==> config.mk <==
export PLATFORM = ihp-sg13g2
export DESIGN_NAME = router_switch
export DESIGN_NICKNAME = d
export VERILOG_FILES = /design/src/rtl/router_pkg.sv /design/src/rtl/rr_output_alloc.sv /design/src/rtl/router_switch.sv
export SDC_FILE = /design/constraint.sdc
export NUM_CORES = 1
export LEC_CHECK = 0
export BUFFER_PORTS_ARGS = -buffer_cell sg13g2_buf_2
export CAP_MARGIN = 10
export CORE_MARGIN = 24
export CORE_UTILIZATION = 50
export DETAILED_ROUTE_END_ITERATION = 7
export PLACE_DENSITY = 0.7
export SLEW_MARGIN = 30
export SYNTH_ARGS = -nofsm -noshare
export SYNTH_HDL_FRONTEND = slang
export SYNTH_HIERARCHICAL = 1
export SYNTH_SLANG_ARGS = --single-unit
==> constraint.sdc <==
create_clock -name clk -period 2.7 [get_ports clk]
set_input_delay 0.405 -clock clk [delete_from_list [all_inputs] [get_ports clk]]
set_output_delay 0.405 -clock clk [all_outputs]
set_load 0.05 [all_outputs]
==> src/rtl/router_pkg.sv <==
// router_pkg: shared definitions for router_switch and rr_output_alloc.
//   state_t   - per-output allocator state (IDLE=0, BUSY=1, RELEASE=2)
//   CNT_WIDTH - width of the optional statistics counters
//   CNT_MAX   - saturation value of those counters
package router_pkg;

    typedef enum logic [1:0] {
        IDLE    = 2'd0,
        BUSY    = 2'd1,
        RELEASE = 2'd2
    } state_t;

    localparam int                   CNT_WIDTH = 16;
    localparam logic [CNT_WIDTH-1:0] CNT_MAX   = '1;

endpackage

==> src/rtl/rr_output_alloc.sv <==
// rr_output_alloc: per-output round-robin allocator FSM.
// Ports:
//   clk, reset  - clock, asynchronous active-low reset
//   i_cand      - inputs eligible for this output (request, destination match, not owned)
//   i_rx_req    - raw input requests, used to detect the release of the owning input
//   i_tx_done   - end-of-packet pulse from this output's transmitter
//   o_state     - registered FSM state
//   o_sel       - registered index of the input currently owned
module rr_output_alloc
    import router_pkg::*;
#(
    parameter int CHANNELS = 5,
    parameter int SEL_BITS = 3
) (
    input  logic                clk,
    input  logic                reset,
    input  logic [CHANNELS-1:0] i_cand,
    input  logic [CHANNELS-1:0] i_rx_req,
    input  logic                i_tx_done,
    output state_t              o_state,
    output logic [SEL_BITS-1:0] o_sel
);

    state_t              r_state;
    logic [SEL_BITS-1:0] r_sel;
    logic [SEL_BITS-1:0] r_ptr;

    logic                w_found;
    logic [SEL_BITS-1:0] w_pick;
    logic [SEL_BITS-1:0] w_idx;

    // Scan candidates starting at the round-robin pointer, wrapping modulo CHANNELS.
    always_comb begin
        w_found = 1'b0;
        w_pick  = '0;
        w_idx   = '0;
        for (int unsigned k = 0; k < CHANNELS; k++) begin
            w_idx = SEL_BITS'((32'(r_ptr) + k) % CHANNELS);
            if (!w_found && i_cand[w_idx]) begin
                w_found = 1'b1;
                w_pick  = w_idx;
            end
        end
    end

    always_ff @(posedge clk or negedge reset) begin
        if (!reset) begin
            r_state <= IDLE;
            r_sel   <= '0;
            r_ptr   <= '0;
        end else begin
            unique case (r_state)
                IDLE: begin
                    if (w_found) begin
                        r_state <= BUSY;
                        r_sel   <= w_pick;
                        r_ptr   <= (32'(w_pick) == CHANNELS - 1) ? '0 : w_pick + 1'b1;
                    end
                end
                BUSY: begin
                    if (i_tx_done) r_state <= RELEASE;
                end
                RELEASE: begin
                    // Hold the grant until the owning input drops its request.
                    if (!i_rx_req[r_sel]) r_state <= IDLE;
                end
                default: r_state <= IDLE;
            endcase
        end
    end

    assign o_state = r_state;
    assign o_sel   = r_sel;

endmodule

==> src/rtl/router_switch.sv <==
// router_switch: CHANNELS x CHANNELS packet switch with per-output round-robin
// allocation and a combinational buffer-address / flit-data crossbar.
// Ports:
//   clk, reset                 - clock, asynchronous active-low reset
//   rx_req/rx_dest/rx_ack      - per-input request, destination and grant
//   rx_buf_addr/rx_buf_data    - read port into each input's flit buffer
//   tx_req/tx_done             - per-output packet-available and end-of-packet
//   tx_buf_addr/tx_buf_data    - read port presented to each transmitter
// Optional (macro ROUTER_SWITCH_STATS_EN):
//   grant_count                - per-output saturating grant counters
//   bad_dest_count             - saturating count of cycles with an invalid destination request
module router_switch
    import router_pkg::*;
#(
    parameter int CHANNELS   = 5,
    parameter int FLIT_WIDTH = 8,
    parameter int ADDR_BITS  = 3,
    parameter int DEST_BITS  = 3
) (
    input  logic                             clk,
    input  logic                             reset,
    input  logic [CHANNELS-1:0]              rx_req,
    input  logic [CHANNELS*DEST_BITS-1:0]    rx_dest,
    output logic [CHANNELS-1:0]              rx_ack,
    output logic [CHANNELS*ADDR_BITS-1:0]    rx_buf_addr,
    input  logic [CHANNELS*FLIT_WIDTH-1:0]   rx_buf_data,
    output logic [CHANNELS-1:0]              tx_req,
    input  logic [CHANNELS-1:0]              tx_done,
    input  logic [CHANNELS*ADDR_BITS-1:0]    tx_buf_addr,
    output logic [CHANNELS*FLIT_WIDTH-1:0]   tx_buf_data
`ifdef ROUTER_SWITCH_STATS_EN
    ,
    output logic [CHANNELS*CNT_WIDTH-1:0]    grant_count,
    output logic [CNT_WIDTH-1:0]             bad_dest_count
`endif
);

    localparam int SEL_BITS = (CHANNELS > 1) ? $clog2(CHANNELS) : 1;

    logic [DEST_BITS-1:0]  w_dest    [CHANNELS];
    logic [ADDR_BITS-1:0]  w_tx_addr [CHANNELS];
    logic [ADDR_BITS-1:0]  w_rx_addr [CHANNELS];
    logic [FLIT_WIDTH-1:0] w_rx_data [CHANNELS];
    logic [FLIT_WIDTH-1:0] w_tx_data [CHANNELS];
    state_t                w_state   [CHANNELS];
    logic [SEL_BITS-1:0]   w_sel     [CHANNELS];
    logic [CHANNELS-1:0]   w_cand    [CHANNELS];
    logic [CHANNELS-1:0]   w_owned;

    for (genvar c = 0; c < CHANNELS; c++) begin : g_port
        assign w_dest[c]    = rx_dest[c*DEST_BITS +: DEST_BITS];
        assign w_tx_addr[c] = tx_buf_addr[c*ADDR_BITS +: ADDR_BITS];
        assign w_rx_data[c] = rx_buf_data[c*FLIT_WIDTH +: FLIT_WIDTH];
        assign rx_buf_addr[c*ADDR_BITS +: ADDR_BITS]    = w_rx_addr[c];
        assign tx_buf_data[c*FLIT_WIDTH +: FLIT_WIDTH]  = w_tx_data[c];
        assign tx_req[c] = (w_state[c] == BUSY);

        rr_output_alloc #(
            .CHANNELS (CHANNELS),
            .SEL_BITS (SEL_BITS)
        ) u_alloc (
            .clk       (clk),
            .reset     (reset),
            .i_cand    (w_cand[c]),
            .i_rx_req  (rx_req),
            .i_tx_done (tx_done[c]),
            .o_state   (w_state[c]),
            .o_sel     (w_sel[c])
        );
    end

    // An input is owned (and acknowledged) while any output is out of IDLE with it selected.
    always_comb begin
        w_owned = '0;
        for (int unsigned o = 0; o < CHANNELS; o++) begin
            if (w_state[o] != IDLE) w_owned[w_sel[o]] = 1'b1;
        end
    end

    assign rx_ack = w_owned;

    // Out-of-range destinations never match an output index, so they are never candidates.
    always_comb begin
        for (int unsigned o = 0; o < CHANNELS; o++) begin
            w_cand[o] = '0;
            for (int unsigned i = 0; i < CHANNELS; i++) begin
                w_cand[o][i] = rx_req[i] && (32'(w_dest[i]) == o) && !w_owned[i];
            end
        end
    end

    always_comb begin
        for (int unsigned c = 0; c < CHANNELS; c++) begin
            w_rx_addr[c] = '0;
            w_tx_data[c] = '0;
        end
        for (int unsigned o = 0; o < CHANNELS; o++) begin
            if (w_state[o] == BUSY) begin
                w_rx_addr[w_sel[o]] = w_tx_addr[o];
                w_tx_data[o]        = w_rx_data[w_sel[o]];
            end
        end
    end

`ifdef ROUTER_SWITCH_STATS_EN
    logic [CNT_WIDTH-1:0] r_grant_cnt [CHANNELS];
    logic [CNT_WIDTH-1:0] r_bad_cnt;
    logic                 w_bad;

    always_comb begin
        w_bad = 1'b0;
        for (int unsigned i = 0; i < CHANNELS; i++) begin
            if (rx_req[i] && (32'(w_dest[i]) >= CHANNELS)) w_bad = 1'b1;
        end
    end

    // A grant happens on exactly the edges where an IDLE output has any candidate.
    always_ff @(posedge clk or negedge reset) begin
        if (!reset) begin
            for (int unsigned o = 0; o < CHANNELS; o++) r_grant_cnt[o] <= '0;
            r_bad_cnt <= '0;
        end else begin
            for (int unsigned o = 0; o < CHANNELS; o++) begin
                if ((w_state[o] == IDLE) && (|w_cand[o]) && (r_grant_cnt[o] != CNT_MAX))
                    r_grant_cnt[o] <= r_grant_cnt[o] + 1'b1;
            end
            if (w_bad && (r_bad_cnt != CNT_MAX)) r_bad_cnt <= r_bad_cnt + 1'b1;
        end
    end

    for (genvar c = 0; c < CHANNELS; c++) begin : g_stats
        assign grant_count[c*CNT_WIDTH +: CNT_WIDTH] = r_grant_cnt[c];
    end
    assign bad_dest_count = r_bad_cnt;
`endif

endmodule

==> impl_metrics.csv, run 1 <==
group,metric,value,unit
setup_path,rr_worst_depth,15,
timing,finalCriticalPeriod,2.59,ns
drt,wl_per_cell,30.5,um
timing,fin_hold_ws,0.335,ns
layout,drive_gt1_frac,0.157,
synthesis,synth_cells,1222,
timing,hold_viol,0,
setup_path,reg2reg_from,"g_port[1].u_alloc/o_sel[0]$_DFFE_PN0P_",
die,n_tap_cell,0,
run,max_cap_violations,0,
power_and_ir_drop,p_leak,0.871,uW
drt,first_pass_iters,5,
timing,max_freq,386,MHz
cts,clock_latency,0.17,ns
drt,wl_metal3,20200,um
setup_path,r2r-end,"g_port[4].u_alloc/o_sel[1]$_DFFE_PN0P_",
layout,n_antenna_cell,0,
drt,metal2Wirelength,21600,um
setup_path,crit_path_frequent_cell,"buf_1",
timing,slew_viol_final,0,
synthesis,synthXorXnorAreaFrac,0.00936,
synthesis,synth_cell_types,44,
die,die_x,224,um
run_status,status,"finished, final reports clean",
global_routing,grt_max_degree,9,
synthesis,muxShareOfSynthArea,0.182,
layout,nFillCells,1787,
setup_path,crit_path_start,"g_port[1].u_alloc/o_sel[0]$_DFFE_PN0P_",
timing,fin_crit_sh,0.959,
synthesis,post_synth.cell_area_avg,12.7,um^2
setup_path,cp-start-kind,"flop",
timing,relSlewSlack,0.814,
cts,htreeDepth,3,
drt,dr_total_vias,10700,
power_and_ir_drop,max-vdd-ir-drop,10.4,mV
placed_design,io_buffer_count,146,
layout,syn_to_final_growth,10.7,%
timing,clock_skew,0.00325,ns
die,die-height,224,um
die,io_pins,147,
drt,drtIter0Drc,880,
synthesis,yosys_warnings,8,
synthesis,synth-compound-area-share,0.214,
drt,final_antenna_net_count,0,
synthesis,synth_comb_area_leader,"simple AND/OR/NAND/NOR gates",
setup_path,cp_slowest_stage_delay,0.29,ns
setup_path,cp_max_fo,8,
setup_path,cp_cell_sequence,"buf_1, nand3_1, nand3_1, buf_1, nor4_2, buf_8, and2_1, mux4_1, or4_1, or4_1, o21ai_1, buf_2, buf_1, a21oi_1, a21o_1",
setup_path,cp_top_family,"simple AND/OR/NAND/NOR gates",
timing,setup_violations,0,
layout,layout.nets,1554,
synthesis,yosysTopAreaCellShare,0.126,
worst_hold_path,hold_class,"flop to flop",
layout,final_util,0.573,
placed_design,gp_congestion,0.610,
global_routing,grt_pass1_vias,9840,
cts,clkSinkCount,40,
timing,tns,0,ns
synthesis,syn_nets,1304,
synthesis,synth-simple-area-share,0.364,
die,num_rows,45,
drt,route.metal4.wl,2860,um
power_and_ir_drop,p_per_area,477,nW/um^2
synthesis,ys.flop_type,"dfrbpq_1",
timing,drv_fanout,0,
global_routing,grt-ovfl-total,0,
setup_path,cp-end-kind,"flop",
cts,path_clk_slew,0.03,ns
setup_path,slowest_stage,"dfrbpq_1",
die,die_area,50200,um^2
cts,cts_tree,"built",
synthesis,synth_area_leaders,"dfrbpq_1 (13%), mux2_1 (10%), mux4_1 (7.6%)",
global_routing,antenna_found_initial,0,
drt,wl,44800,um
synthesis,syn_area,15500,um^2
die,start_util,0.518,
timing,tightest_slew,0.466,ns
setup_path,critPathCapture,"g_port[4].u_alloc/o_sel[1]$_DFFE_PN0P_",
placed_design,post-dp-hpwl,36200,um
setup_path,critPathKind,"flop to flop",
die,core,30000,um^2
setup_path,reg2reg_setup_slack,0.11,ns
setup_path,cp_data_required_time,2.75,ns
drt,drc,0,
global_routing,grt_usage,0.111,
synthesis,yosysSeqAreaShare,0.126,
drt,vias_per_cell,7.25,
setup_path,crit_buf_inv,5,
setup_path,worst-path-stages,15,
synthesis,yosysTopAreaCell,"dfrbpq_1",
cts,cts_buffer_depth,2,
cts,root_buffer,"buf_8",
cts,cts_buffers,9,
drt,highest_layer,"Metal5",
setup_path,worstPathArrival,2.64,ns
synthesis,ys_seq_elements,40,
global_routing,grt_pass1_wl,67300,um
-- synth_stat cells, types with 16 or more instances --
cell type,number
a22oi_1,95
a21oi_1,92
mux2_1,88
nand2_1,84
o21ai_1,83
nor2_1,79
nand3_1,62
or2_1,56
nor2b_1,51
inv_1,47
and2_1,43
nor3_1,43
dfrbpq_1,40
nand2b_1,32
mux4_1,31
nand3b_1,31
a21o_1,26
a221oi_1,26
buf_2,23
buf_1,22
buf_8,20
nor4_1,20
buf_4,18
nand4_1,16
-- metrics by stage --
stage	area (um^2)	cells	total power, uW	setup WS [ns]
3_3_place_gp	16600	1429	7460	0.0545
5_1_grt	17200	1470	8700	-0.0543
2_1_floorplan	15500	1222	6400	0.164
3_5_place_dp	16600	1429	7510	0.0347
6_report	17200	1470	8200	0.111
4_1_cts	16800	1438	7930	0.0271
-- cell type report --
class	count	area, um^2	area share
clock buffer	9	212	0.0124
inverter	51	296	0.0172
multi-input combinational	1043	12000	0.698
sequential	40	1960	0.114
timing repair buffer	327	2720	0.158
-- power by group --
part           total, uW  internal (uW)  switching, uW
Clock                401            244            156
Sequential          1470           1200            264
Combinational       6330           2560           3770
-- sequential cells by signal (all words and copies together), names as in the netlist --
register and flops:
g_port.u_alloc/o_state 10, g_port.u_alloc/o_sel 15, g_port.u_alloc/r_ptr 15
-- worst min path at each step --
stage                                                  start                                        to  slack [ns]  cells past startpoint
floorplan             g_port[4].u_alloc/o_sel[2]$_DFFE_PN0P_    g_port[4].u_alloc/o_sel[2]$_DFFE_PN0P_        0.29                      2
global placement    g_port[2].u_alloc/o_state[0]$_DFFE_PN0P_  g_port[2].u_alloc/o_state[1]$_DFFE_PN0P_        0.32                      1
detailed placement    g_port[2].u_alloc/r_ptr[0]$_DFFE_PN0P_    g_port[2].u_alloc/r_ptr[0]$_DFFE_PN0P_        0.32                      1
CTS                   g_port[2].u_alloc/r_ptr[0]$_DFFE_PN0P_    g_port[2].u_alloc/r_ptr[0]$_DFFE_PN0P_        0.33                      1
global route          g_port[2].u_alloc/r_ptr[0]$_DFFE_PN0P_    g_port[2].u_alloc/r_ptr[0]$_DFFE_PN0P_        0.35                      1
finish                g_port[2].u_alloc/r_ptr[0]$_DFFE_PN0P_    g_port[2].u_alloc/r_ptr[0]$_DFFE_PN0P_        0.34                      1
-- cell families after synthesis --
logic type      after synthesis
simple gates                590
flops                        40
xor+xnor                     10
buf+inv                     139
compound gates              322
mux                         121
-- cells in the final DEF, fill, tap and decap left out, drive strengths merged --
cell    count
or4         9
nand4      16
or2        57
o21ai      83
mux2       90
nor2b      57
or3        10
inv        51
nand3b     31
xnor2       9
nand2b     39
and4        5
nor2       85
and2       44
a221oi     26
nand2      85
buf       336
nand3      62
nor4       32
and3       13
mux4       31
nor3       45
dfrbpq     40
a21oi      92
a22oi      95
xor2        1
a21o       26
-- metal layers --
layer | up-vias | global-route usage
Metal1 | 5065 | -
Metal2 | 5052 | 0.278
Metal3 | 536 | 0.177
Metal4 | 9 | 0.000517
Metal5 | - | 0
-- what timing repair did --
item	4_1_cts	5_1_grt
setup buffers	0	32
hold endpoints to repair	0	0
setup endpoints to repair	0	31
hold buffers	0	0
gates resized for setup	0	20
Power figures use the tool's default switching activity.
==> run 2, diff against run 1 <==
--- a/config.mk
+++ b/config.mk
@@ -6,10 +6,10 @@
 export NUM_CORES = 1
 export LEC_CHECK = 0
 export BUFFER_PORTS_ARGS = -buffer_cell sg13g2_buf_2
-export CAP_MARGIN = 10
 export CORE_MARGIN = 24
 export CORE_UTILIZATION = 50
 export DETAILED_ROUTE_END_ITERATION = 7
+export GPL_ROUTABILITY_DRIVEN = 0
 export PLACE_DENSITY = 0.7
 export SLEW_MARGIN = 30
 export SYNTH_ARGS = -nofsm -noshare
==> constraint.sdc (replaced) <==
create_clock -name clk -period 2.9 [get_ports clk]
set_input_delay 0.435 -clock clk [delete_from_list [all_inputs] [get_ports clk]]
set_output_delay 0.435 -clock clk [all_outputs]
set_load 0.05 [all_outputs]
==> impl_metrics.csv, run 2 (same netlist as run 1, synthesis figures left out) <==
group,metric,value,unit
run_status,status,"finished, final reports clean",
die,io_pins,147,
cts,root_buffer,"buf_8",
setup_path,reg2reg_setup_slack,0.14,ns
timing,max_freq,362,MHz
setup_path,worstPathArrival,2.80,ns
cts,cts_buffers,9,
timing,finalCriticalPeriod,2.76,ns
setup_path,cp_cell_sequence,"buf_2, nor2_2, a21oi_1, nand4_1, nor3_1, buf_1, mux2_1, a22oi_1, and3_1, a221oi_1, a221oi_1, or2_1, xnor2_1, o21ai_1",
power_and_ir_drop,finalPower,7470,uW
die,core,30000,um^2
cts,clock_latency,0.17,ns
worst_hold_path,hold_start,"g_port[1].u_alloc/r_ptr[2]$_DFFE_PN0P_",
drt,first_pass_iters,5,
placed_design,io_buffer_count,146,
timing,fin_crit_sh,0.952,
layout,n_antenna_cell,0,
cts,ctsHoldBuffers,0,
timing,drv_fanout,0,
setup_path,rr_worst_depth,14,
global_routing,grt_usage,0.110,
die,num_rows,45,
global_routing,grt_pass1_wl,66800,um
global_routing,antenna_found_initial,0,
setup_path,critPathCapture,"g_port[3].u_alloc/r_ptr[1]$_DFFE_PN0P_",
die,n_tap_cell,0,
timing,relSlewSlack,0.782,
power_and_ir_drop,max-vdd-ir-drop,6.26,mV
global_routing,grt-ovfl-total,0,
setup_path,reg2reg_from,"g_port[1].u_alloc/o_sel[0]$_DFFE_PN0P_",
setup_path,crit_buf_inv,2,
layout,layout.nets,1520,
layout,syn_to_final_growth,8.77,%
setup_path,r2r-end,"g_port[3].u_alloc/r_ptr[1]$_DFFE_PN0P_",
drt,wl_metal3,20300,um
drt,wl,44100,um
cts,htreeDepth,3,
power_and_ir_drop,p_leak,0.889,uW
drt,route.metal4.wl,2620,um
placed_design,placed_cell_area,16500,um^2
timing,slew_viol_final,0,
drt,metal2Wirelength,21100,um
setup_path,critPathKind,"flop to flop",
layout,final_cell_mix,"buf_2 (152), buf_1 (139), a22oi_1 (95)",
setup_path,worst-path-stages,14,
placed_design,post-dp-hpwl,36100,um
setup_path,slowest_stage,"nor3_1",
drt,final_antenna_net_count,0,
global_routing,grt_max_degree,9,
setup_path,crit_path_frequent_cell,"a221oi_1",
layout,postLayoutCellArea,16900,um^2
timing,rsz0062_at_grt,"no",
die,die_x,224,um
die,die_area,50200,um^2
drt,dr_total_vias,10400,
global_routing,grt_pass1_vias,9823,
worst_hold_path,hold_class,"flop to flop",
setup_path,crit_path_start,"g_port[1].u_alloc/o_sel[0]$_DFFE_PN0P_",
die,die-height,224,um
power_and_ir_drop,p_per_area,443,nW/um^2
cts,path_clk_slew,0.03,ns
drt,vias_per_cell,7.28,
cts,cts_tree,"built",
timing,hold_viol,0,
setup_path,cp-end-kind,"flop",
setup_path,cp_data_required_time,2.94,ns
timing,setup_violations,0,
cts,cts_buffer_depth,2,
timing,clock_skew,0.00353,ns
cts,clkSinkCount,40,
die,start_util,0.518,
timing,tightest_slew,0.546,ns
layout,layout_commonest_cell,"buf_2",
drt,wl_per_cell,30.7,um
drt,drtIter0Drc,879,
timing,fin_hold_ws,0.324,ns
setup_path,cp-start-kind,"flop",
setup_path,cp_max_fo,8,
setup_path,cp_slowest_stage_delay,0.48,ns
setup_path,cp_top_family,"simple AND/OR/NAND/NOR gates",
run,max_cap_violations,0,
layout,drive_gt1_frac,0.149,
drt,drc,0,
-- run 2: cell count changes in the layout (fill, tap and decap cells not counted), sizes merged --
cell / change
buf: -34
-- run 2: how the worst min path moves through the flow --
stage | to | slack [ns] | depth (start not counted)
2_1_floorplan | g_port[4].u_alloc/o_sel[2]$_DFFE_PN0P_ | 0.29 | 2
3_3_place_gp | g_port[0].u_alloc/r_ptr[1]$_DFFE_PN0P_ | 0.31 | 2
3_5_place_dp | g_port[0].u_alloc/r_ptr[1]$_DFFE_PN0P_ | 0.31 | 2
4_1_cts | g_port[0].u_alloc/r_ptr[1]$_DFFE_PN0P_ | 0.32 | 2
5_1_grt | g_port[1].u_alloc/r_ptr[0]$_DFFE_PN0P_ | 0.34 | 1
6_report | g_port[1].u_alloc/r_ptr[2]$_DFFE_PN0P_ | 0.32 | 2
-- run 2: timing repair --
action,CTS,global route
pin swaps,0,8
setup buffers,0,17
cloned,0,0
endpoints found under the hold margin,0,0
setup endpoints to repair,4,25
gates resized for setup,1,7
-- run 2: final cells by class --
type	instances	area (um^2)
Clock buffer	9	212
Fill cell	1788	13100
Inverter	51	296
Multi-Input combinational cell	1043	12000
Sequential cell	40	1960
Timing Repair Buffer	293	2430
-- run 2: tightest hold or removal path, delay by kind of cell (launching register included) --
family           cells  cell delay (ns)
flip-flops           1             0.20
AND/OR/NAND/NOR      1             0.04
AO/OA/AOI/OAI        1             0.04
-- run 2: power by group --
part / internal, uW / total (uW) / switching, uW
logic: 2280 / 5740 / 3460
clock network: 227 / 369 / 141
registers: 1120 / 1370 / 249
total: 3630 / 7470 / 3850
-- run 2: per-stage QoR --
step | TNS, ns | utilization | setup slack [ns] | instances
after floorplan | 0 | - | 0.364 | 1222
after global placement | -0.0620 | 0.549 | -0.0265 | 1410
after detailed placement | -0.144 | 0.549 | -0.0615 | 1410
after CTS | 0 | 0.557 | 0.0687 | 1419
after global routing | 0 | 0.563 | 0.000797 | 1436
final | 0 | 0.563 | 0.138 | 1436
-- run 2: per-layer routing --
layer | up-vias | global-route usage | part of all wire
Metal1 | 4991 | - | -
Metal2 | 4997 | 0.268 | 0.48
Metal3 | 452 | 0.178 | 0.46
Metal4 | 7 | 0.00362 | 0.059
Metal5 | - | 0 | 0.00088
